--- src/rtl/cp0_exc_ctrl.sv ---
// Coprocessor 0 for the single-cycle MIPS core.
// Holds Count, Compare, Status, Cause and EPC, and serves MFC0/MTC0.
// Arbitrates SYSCALL/BREAK/TEQ against masked interrupts and handles ERET.
// Exception entry and return are signalled to the PC mux as one-cycle pulses.
// The Cause layout puts TI at bit 30, so DATA_W must be at least 31.
module cp0_exc_ctrl #(
    parameter int                DATA_W     = 32,
    parameter int                NUM_IRQ    = 6,
    parameter logic [DATA_W-1:0] EXC_VECTOR = 32'h0000_4180,
    parameter bit                TIMER_EN   = 1'b1
) (
    input  logic               clk,
    input  logic               rst,
    input  logic [2:0]         op,
    input  logic [4:0]         sel,
    input  logic [DATA_W-1:0]  wdata,
    input  logic               teq_cond,
    input  logic [DATA_W-1:0]  pc_in,
    input  logic [NUM_IRQ-1:0] irq,
    output logic [DATA_W-1:0]  rdata,
    output logic               exc_req,
    output logic [DATA_W-1:0]  exc_vector,
    output logic [DATA_W-1:0]  epc_out,
    output logic               eret_req
);

    localparam logic [2:0] OP_MFC0    = 3'b001;
    localparam logic [2:0] OP_MTC0    = 3'b010;
    localparam logic [2:0] OP_SYSCALL = 3'b011;
    localparam logic [2:0] OP_BREAK   = 3'b100;
    localparam logic [2:0] OP_TEQ     = 3'b101;
    localparam logic [2:0] OP_ERET    = 3'b110;

    localparam logic [4:0] SEL_COUNT   = 5'd9;
    localparam logic [4:0] SEL_COMPARE = 5'd11;
    localparam logic [4:0] SEL_STATUS  = 5'd12;
    localparam logic [4:0] SEL_CAUSE   = 5'd13;
    localparam logic [4:0] SEL_EPC     = 5'd14;

    logic [DATA_W-1:0] count_q, count_d;
    logic [DATA_W-1:0] compare_q, compare_d;
    logic              ie_q, ie_d;
    logic              exl_q, exl_d;
    logic [7:0]        im_q, im_d;
    logic [4:0]        exccode_q, exccode_d;
    logic [7:0]        ip_q, ip_d;
    logic              ti_q, ti_d;
    logic [DATA_W-1:0] epc_q, epc_d;
    logic [DATA_W-1:0] rdata_q, rdata_d;
    logic              exc_req_q, exc_req_d;
    logic              eret_req_q, eret_req_d;

    logic [5:0]        irq_ip;
    logic [DATA_W-1:0] status_val;
    logic [DATA_W-1:0] cause_val;
    logic [DATA_W-1:0] rd_val;
    logic              int_pend;
    logic              take_int;
    logic              sync_exc;
    logic [4:0]        sync_code;
    logic              ti_clr;

    // Map the external lines onto IP[7:2]; unused positions read as 0.
    genvar gi;
    generate
        for (gi = 0; gi < 6; gi++) begin : g_irq_ip
            if (gi < NUM_IRQ) begin : g_line
                assign irq_ip[gi] = irq[gi];
            end else begin : g_none
                assign irq_ip[gi] = 1'b0;
            end
        end
    endgenerate

    // Assemble the architected views of Status and Cause and the MFC0 read mux.
    always_comb begin
        status_val       = '0;
        status_val[0]    = ie_q;
        status_val[1]    = exl_q;
        status_val[15:8] = im_q;
        cause_val        = '0;
        cause_val[6:2]   = exccode_q;
        cause_val[15:8]  = ip_q;
        cause_val[30]    = ti_q;
        case (sel)
            SEL_COUNT:   rd_val = count_q;
            SEL_COMPARE: rd_val = compare_q;
            SEL_STATUS:  rd_val = status_val;
            SEL_CAUSE:   rd_val = cause_val;
            SEL_EPC:     rd_val = epc_q;
            default:     rd_val = '0;
        endcase
    end

    // Next-state logic: op decode, exception arbitration, timer and IP update.
    always_comb begin
        count_d    = count_q;
        compare_d  = compare_q;
        ie_d       = ie_q;
        exl_d      = exl_q;
        im_d       = im_q;
        exccode_d  = exccode_q;
        ip_d       = {irq_ip, ip_q[1:0]};
        ti_d       = ti_q;
        epc_d      = epc_q;
        rdata_d    = rdata_q;
        exc_req_d  = 1'b0;
        eret_req_d = 1'b0;
        sync_exc   = 1'b0;
        sync_code  = 5'd0;
        ti_clr     = 1'b0;

        // Arbitration looks only at pre-edge state, so an MTC0 to Status
        // cannot influence the same cycle's decision.
        int_pend = ie_q & ~exl_q & (|(ip_q & im_q));

        if (TIMER_EN) begin
            count_d = count_q + 1'b1;
        end

        case (op)
            OP_MFC0: rdata_d = rd_val;
            OP_MTC0: begin
                case (sel)
                    SEL_COUNT: begin
                        if (TIMER_EN) count_d = wdata;
                    end
                    SEL_COMPARE: begin
                        if (TIMER_EN) begin
                            compare_d = wdata;
                            ti_clr    = 1'b1;
                        end
                    end
                    SEL_STATUS: begin
                        ie_d  = wdata[0];
                        exl_d = wdata[1];
                        im_d  = wdata[15:8];
                    end
                    SEL_CAUSE: ip_d[1:0] = wdata[9:8];
                    SEL_EPC:   epc_d     = wdata;
                    default: ;
                endcase
            end
            OP_SYSCALL: begin
                sync_exc  = 1'b1;
                sync_code = 5'd8;
            end
            OP_BREAK: begin
                sync_exc  = 1'b1;
                sync_code = 5'd9;
            end
            OP_TEQ: begin
                if (teq_cond) begin
                    sync_exc  = 1'b1;
                    sync_code = 5'd13;
                end
            end
            OP_ERET: begin
                eret_req_d = 1'b1;
                if (exl_q) begin
                    exl_d     = 1'b0;
                    exccode_d = 5'd0;
                end
            end
            default: ;
        endcase

        // ERET and MTC0 cycles never also take an interrupt; it stays pending.
        take_int = int_pend && (op != OP_ERET) && (op != OP_MTC0);

        // Synchronous ops win over interrupts; with EXL set everything is dropped.
        if (!exl_q && (sync_exc || take_int)) begin
            epc_d     = pc_in;
            exl_d     = 1'b1;
            exccode_d = sync_exc ? sync_code : 5'd0;
            exc_req_d = 1'b1;
        end

        // Compare against next-cycle values so TI rises with Count reaching Compare.
        if (ti_clr) begin
            ti_d = 1'b0;
        end else if (TIMER_EN && (count_d == compare_d)) begin
            ti_d = 1'b1;
        end
        ip_d[7] = ip_d[7] | ti_d;
    end

    // State registers with asynchronous reset.
    always_ff @(posedge clk or posedge rst) begin
        if (rst) begin
            count_q    <= '0;
            compare_q  <= '0;
            ie_q       <= 1'b1;
            exl_q      <= 1'b0;
            im_q       <= '0;
            exccode_q  <= '0;
            ip_q       <= '0;
            ti_q       <= 1'b0;
            epc_q      <= '0;
            rdata_q    <= '0;
            exc_req_q  <= 1'b0;
            eret_req_q <= 1'b0;
        end else begin
            count_q    <= count_d;
            compare_q  <= compare_d;
            ie_q       <= ie_d;
            exl_q      <= exl_d;
            im_q       <= im_d;
            exccode_q  <= exccode_d;
            ip_q       <= ip_d;
            ti_q       <= ti_d;
            epc_q      <= epc_d;
            rdata_q    <= rdata_d;
            exc_req_q  <= exc_req_d;
            eret_req_q <= eret_req_d;
        end
    end

    assign rdata      = rdata_q;
    assign exc_req    = exc_req_q;
    assign eret_req   = eret_req_q;
    assign epc_out    = epc_q;
    assign exc_vector = EXC_VECTOR;

endmodule

--- config.mk ---
export PLATFORM = asap7
export DESIGN_NAME = cp0_exc_ctrl
export DESIGN_NICKNAME = d
export VERILOG_FILES = /design/src/rtl/cp0_exc_ctrl.sv
export SDC_FILE = /design/constraint.sdc
export NUM_CORES = 1
export LEC_CHECK = 0
export ABC_AREA = 0
export ABC_CLOCK_PERIOD_IN_PS = 1830
export BUFFER_PORTS_ARGS = -buffer_cell BUFx4_ASAP7_75t_R
export CAP_MARGIN = 20
export CORE_MARGIN = 3
export CORE_UTILIZATION = 40
export CORNER = WC
export DETAILED_ROUTE_END_ITERATION = 10
export MAX_ROUTING_LAYER = M5
export SYNTH_ARGS = -nofsm -noshare
export SYNTH_HDL_FRONTEND = slang
export SYNTH_SLANG_ARGS = --single-unit
export TNS_END_PERCENT = 5
--- constraint.sdc ---
# times in ps, capacitances in fF
create_clock -name clk -period 1830 [get_ports clk]
set_clock_uncertainty 10 [all_clocks]
set_input_delay 366 -clock clk [delete_from_list [all_inputs] [get_ports clk]]
set_output_delay 366 -clock clk [all_outputs]
set_load 1 [all_outputs]
==> results of run 1 <==
worst max-delay path, stage by stage:
cell and delay, ps:
BUFx4 40, INVx1 35, AND5x1 67, BUFx2 84, NAND2x1 77, BUFx2 94, OA211x2 86, AO21x1 43
XOR2x1 42, OR5x1 79, OR3x2 66, OAI21x1 15
layer usage:
| metal | vias up | global-route usage, % | wire length (um) |
|---|---|---|---|
| M1 | 3412 | - | - |
| M2 | 5528 | 17.4 | 1460 |
| M3 | 704 | 14.1 | 1690 |
| M4 | 127 | 3.42 | 455 |
| M5 | 0 | 2.15 | 146 |
| M6 | 0 | - | 0 |
| M7 | - | - | 0 |
registers in the layout (all words and copies together), names as in the netlist:
signal	count
compare_q	32
exccode_q	3
exl_q	1
epc_out	32
im_q	8
exc_req	1
count_q	32
ie_q	1
ti_q	1
eret_req	1
ip_q	8
rdata	32
power breakdown:
| group | total, W | switching (W) | leakage [nW] | internal, W |
|---|---|---|---|---|
| Combinational | 0.0000939 | 0.0000390 | 1020 | 0.0000539 |
| Clock | 0.0000680 | 0.0000326 | 93.6 | 0.0000353 |
| Sequential | 0.000109 | 0.0000180 | 376 | 0.0000908 |
metrics by stage:
| stage | power (W) | setup WS, ps | cells | hold WS (ps) | utilization [%] |
|---|---|---|---|---|---|
| final | 0.000271 | 791 | 1292 | 73.9 | 48.1 |
| after detailed placement | 0.000205 | 679 | 1260 | 74.0 | 46.5 |
| after CTS | 0.000273 | 805 | 1292 | 74.8 | 48.1 |
| after global placement | 0.000205 | 683 | 1260 | 74.1 | 46.5 |
| after global routing | 0.000281 | 780 | 1292 | 77.4 | 48.1 |
| after floorplan | 0.000176 | 531 | 1091 | 70.7 | - |
worst max-delay path by stage:
stage                              to  slack, ps  depth (start not counted)
floorplan            ie_q$_DFFE_PP1P_        531                          1
global placement       ti_q$_DFF_PP0_        683                         12
detailed placement  ip_q[7]$_DFF_PP0_        679                         12
CTS                    ti_q$_DFF_PP0_        805                         12
global route        ip_q[7]$_DFF_PP0_        780                         12
finish                 ti_q$_DFF_PP0_        791                         12
final cells by class:
class	instances	area, um^2
clock buffer	19	3.65
inverter	110	4.86
tie	184	8.05
sequential	152	57.6
clock inverter	13	1.37
tap	132	3.85
multi-input combinational	523	59.5
timing repair buffer	159	16.0
fill	1749	167
layout by cell type (no fill, tap or decap), types with 2 or more instances in the layout:
cell type    netlist  final
TIEHIx1            1    155
DFFASRHQNx1      152    152
BUFx4              0    147
INVx1            110    109
OA21x2            58     58
NOR2x1            49     49
NAND2x1           48     48
AO21x1            40     39
AND3x1            34     34
OR3x1             33     33
OR4x1             32     32
XOR2x2            32     32
AO221x1           31     31
TIELOx1            1     29
OA222x2           24     24
AOI21x1           21     21
OA211x2           20     20
BUFx10             0     17
OAI22x1           16     16
OR2x2             16     16
OAI21x1           16     16
OR5x1             11     11
XNOR2x2            9      9
BUFx2            112      8
AO31x2             6      6
INVx3              0      6
OA31x2             5      5
BUFx3              4      4
AND5x1             3      3
AND2x2             3      3
AOI211x1           3      3
INVx4              0      3
NOR3x1             2      2
AO32x1             2      2
INVx5              0      2
INVx6              0      2
BUFx5              1      2
kinds of logic (layout without fill, tap and decap cells):
| family | after synthesis | after routing | share of synthesized area (%) |
|---|---|---|---|
| compound gates | 246 | 246 | 23.6 |
| xor+xnor | 42 | 42 | 5.14 |
| buf+inv | 232 | 301 | 10.8 |
| flops | 152 | 152 | 43.9 |
| other cells | 2 | 184 | 0.0666 |
| simple gates | 235 | 235 | 16.6 |
==> flow_summary.yaml, run 1 <==
floorplan:
  std_cell_rows: 66
  design.die.area_um2: 582
  placeableCoreArea_um2: 322
  die_width_um: 24.1
  die_height_um: 24.1
  effective_utilization_at_floorplan_pct: 40.8
  floorplan.io_pins: 179
timing:
  unrepaired_setup_endpoints_after_global_routing: "false"
  finalHoldViolCount: 0
  achievable-frequency_ghz: 0.962
  final_critical_path_share_of_the_clock_period_pct: 56.8
  setup-tns-final_ps: 0
  timing.slew.headroom_pct: 12.8
  max_slew.worst_pin.slew_ps: 279
  final_max_slew_viol_count: 0
  setup_viol: 0
  layout_min_cycle_time_ps: 1039
place:
  placement.io_buffers: 146
  hpwl_um: 2780
  gp_congestion: 0.617
  placed_cell_area_um2: 150
worst_setup_path:
  worstSetupStartpointType: "input pin"
  crit-reg2reg-capture: "ti_q$_DFF_PP0_"
  worst_setup_path_startpoint: "sel[1]"
  worst-r2r-cell-count: 9
  worst-r2r-setup-slack_ps: 1004
  r2r_start: "count_q[0]$_DFF_PP0_"
  cp_max_fanout: 23
  critical_path.endpoint_type: "flip-flop"
  critical_path_arrival_ps: 1110
  required_ps: 1901
  timing.setup.critical_path_class: "in2reg"
detailed_routing:
  drt_iter0_drc: 269
  vias: 9771
  detailedRoute.firstPassIterationCount: 4
  drt_drc_violations_left: 0
  routed_wire_length_per_instance_um: 2.90
  wl_um: 3750
  post_drt_via_cell_ratio: 7.56
  final_antenna_net_count: 0
clocking:
  max-clock-path-buffers: 2
  clk_transition_reported_paths_ps: 25
  cts_post_setup_buffers_inserted: 0
  post_cts_hold_buffer_count: 0
  cts_made_buffers: 17
  cts_tree: "done"
  clkLatencyLatePin_ps: 128
  clk_root_buffer_cell: "BUFx4"
  postCtsResizedCells: 0
  cts_sinks: 152
  htreeDepth: 4
logic_synthesis:
  synth.top_cells.by_count: "DFFASRHQNx1 (152), BUFx2 (112), INVx1 (110)"
  synth.distinct_cells: 42
  cells_taking_the_most_area_after_synthesis: "DFFASRHQNx1 (44%), BUFx2 (6.2%), OA21x2 (4.5%), XOR2x2 (3.9%), INVx1 (3.7%)"
  synthArstFlopShare_pct: 100
  synth_area_per_cell_um2: 0.145
  yosysWarnings: 1
  syn-instance-count: 909
  synth.top_cell.area_share_pct: 43.9
  synth_sequential_area_ratio_pct: 43.9
  syn_area_um2: 131
  synth_seq_cells: 152
  yosysTopAreaCell: "DFFASRHQNx1"
  synthFlopType: "DFFASRHQNx1"
  synth.most_common_cell: "DFFASRHQNx1"
finish:
  area_growth_pct: 17.9
  drive_above_1_share_pct: 32.0
  finalNetCount: 1228
  antennaDiodeCount: 0
  final_design_area_no_fill_um2: 155
pwr:
  p_leak_nw: 1490
  p_per_area_nw_per_um2: 1750
  peakVddDrop_mv: 0.585
global_route:
  grt_pass1_vias: 8558
  aggregate_global_routing_overflow: 0
  grt_max_degree: 76
  grt_use_total_pct: 9.83
  grt_pass1_wl_um: 5450
run_status:
  outcome: "completed"
flow_run:
  max_cap_violations: 0
min_path:
  hold_start: "rdata[1]$_DFFE_PP0P_"
  holdCritPathClass: "reg2reg"
  hold_path_depth: 1
  worstHoldEndpoint: "rdata[1]$_DFFE_PP0P_"
Power figures use the tool's default switching activity.
==> run 2: changes to the inputs <==
- ABC_CLOCK_PERIOD_IN_PS: 1830 -> 1040
- clock period: 1830 -> 1040 ps (I/O delays scaled with it)
==> run 2 against run 1 <==
Effect of this change:
- sequential power up 76%
- first-iteration DRC count up 6.7%
- cell count up 0.70%
- hold slack better by 0.33 ps
- core utilization up 0.29 points
- non-clock buffer count up 9
- sequential share of layout area down 0.22 points
- power up 77%
- combinational power up 75%
- global-route usage up 0.21 points
- clock power up 81%
- via count up 0.29%
- highest routed layer unchanged
==> flow_summary.yaml, run 2 (synthesis gave the netlist of run 1 again) <==
run_status:
  outcome: "completed"
finish:
  finalNetCount: 1237
  layout_commonest_cell: "TIEHIx1"
  final_cell_mix: "TIEHIx1 (155), DFFASRHQNx1 (152), BUFx4 (147), INVx1 (109), OA21x2 (58)"
  antennaDiodeCount: 0
  area_growth_pct: 18.6
  drive_above_1_share_pct: 32.5
  finished_core_util_pct: 48.3
  nFillCells: 1713
worst_setup_path:
  critical_path.endpoint_type: "flip-flop"
  required_ps: 1124
  timing.setup.critical_path_class: "reg2reg"
  worstSetupStartpointType: "flip-flop"
  critical_path_arrival_ps: 897
  cp_max_fanout: 11
clocking:
  postCtsResizedCells: 0
  cts_sinks: 152
  clk_transition_reported_paths_ps: 27
  max-clock-path-buffers: 2
  clk_root_buffer_cell: "BUFx4"
  post_cts_hold_buffer_count: 0
  htreeDepth: 4
  clkLatencyLatePin_ps: 128
  cts_post_setup_buffers_inserted: 0
  cts_made_buffers: 17
  cts_tree: "done"
detailed_routing:
  wl_um: 3820
  drt_drc_violations_left: 0
  post_drt_via_cell_ratio: 7.53
  drt_iter0_drc: 287
  routed_wire_length_per_instance_um: 2.93
  detailedRoute.firstPassIterationCount: 4
  vias: 9799
  final_antenna_net_count: 0
timing:
  max_slew.worst_pin.slew_ps: 266
  final_critical_path_share_of_the_clock_period_pct: 78.1
  unrepaired_setup_endpoints_after_global_routing: "false"
  timing.slew.headroom_pct: 16.8
  final_max_slew_viol_count: 0
  finalHoldViolCount: 0
  achievable-frequency_ghz: 1.23
  layout_min_cycle_time_ps: 813
  setup-tns-final_ps: 0
  setup_viol: 0
pwr:
  p_per_area_nw_per_um2: 3070
  peakVddDrop_mv: 1.08
  p_leak_nw: 1520
floorplan:
  effective_utilization_at_floorplan_pct: 40.8
  die_height_um: 24.1
  design.die.area_um2: 582
  std_cell_rows: 66
  placeableCoreArea_um2: 322
  die_width_um: 24.1
  floorplan.io_pins: 179
place:
  gp_congestion: 0.646
  placement.io_buffers: 146
  hpwl_um: 2880
global_route:
  grt_pass1_wl_um: 5570
  grt_max_degree: 79
  grt_pass1_vias: 8604
  grt_use_total_pct: 10.0
  aggregate_global_routing_overflow: 0
flow_run:
  max_cap_violations: 0
min_path:
  holdCritPathClass: "reg2reg"
run 2: where the power goes:
group          internal [W]  switching [W]
logic             0.0000951      0.0000680
clock network     0.0000645      0.0000582
registers          0.000160      0.0000320
total              0.000319       0.000158
run 2: final timing paths:
| check | start | to | slack (ps) | cells after the start |
|---|---|---|---|---|
| setup / recovery | count_q[0]$_DFF_PP0_ | ip_q[7]$_DFF_PP0_ | 227 | 9 |
| hold / removal | rdata[1]$_DFFE_PP0P_ | rdata[1]$_DFFE_PP0P_ | 74 | 1 |
| setup reg to reg | count_q[0]$_DFF_PP0_ | ip_q[7]$_DFF_PP0_ | 227 | 9 |
| hold reg to reg | rdata[1]$_DFFE_PP0P_ | rdata[1]$_DFFE_PP0P_ | 74 | 1 |
| max in group asynchronous | rst | ie_q$_DFFE_PP1P_ | 646 | 3 |
| min in group asynchronous | rst | epc_out[23]$_DFFE_PP0P_ | 118 | 2 |
run 2: metrics by stage:
| step | std cells | worst slack [ps] | total power [W] | hold WS, ps | cell area [um^2] |
|---|---|---|---|---|---|
| detailed placement | 1269 | 141 | 0.000361 | 74.7 | 151 |
| global placement | 1269 | 149 | 0.000360 | 74.2 | 151 |
| floorplan | 1091 | 267 | 0.000308 | 70.7 | 139 |
| finish | 1301 | 227 | 0.000479 | 74.3 | 156 |
| CTS | 1301 | 230 | 0.000483 | 74.8 | 156 |
| global route | 1301 | 210 | 0.000497 | 72.5 | 156 |
run 2: final cells by class:
| type | instances | area, um^2 | area share (%) |
|---|---|---|---|
| Multi-Input combinational cell | 523 | 59.5 | 38.2 |
| Clock inverter | 12 | 1.33 | 0.851 |
| Tie cell | 184 | 8.05 | 5.16 |
| Sequential cell | 152 | 57.6 | 37.0 |
| Inverter | 110 | 4.88 | 3.13 |
| Clock buffer | 20 | 3.82 | 2.45 |
| Tap cell | 132 | 3.85 | 2.47 |
| Timing Repair Buffer | 168 | 16.8 | 10.8 |
run 2: critical path, cell delays in order (launching register included):
cell and delay, ps:
DFFASRHQNx1 142, OR4x1 124, OR4x1 137, OR3x1 74, XOR2x2 53, AND3x1 30
OR5x1 61, OR5x1 60, OR3x2 64, NAND2x2 21
run 2: layer usage:
metal | part of all wire [%] | global-route usage, % | routed length, um
M2 | 39 | 18.1 | 1500
M3 | 44 | 14.1 | 1700
M4 | 11 | 3.22 | 437
M5 | 4.8 | 2.46 | 184
M6 | 0 | - | 0
M7 | 0 | - | 0
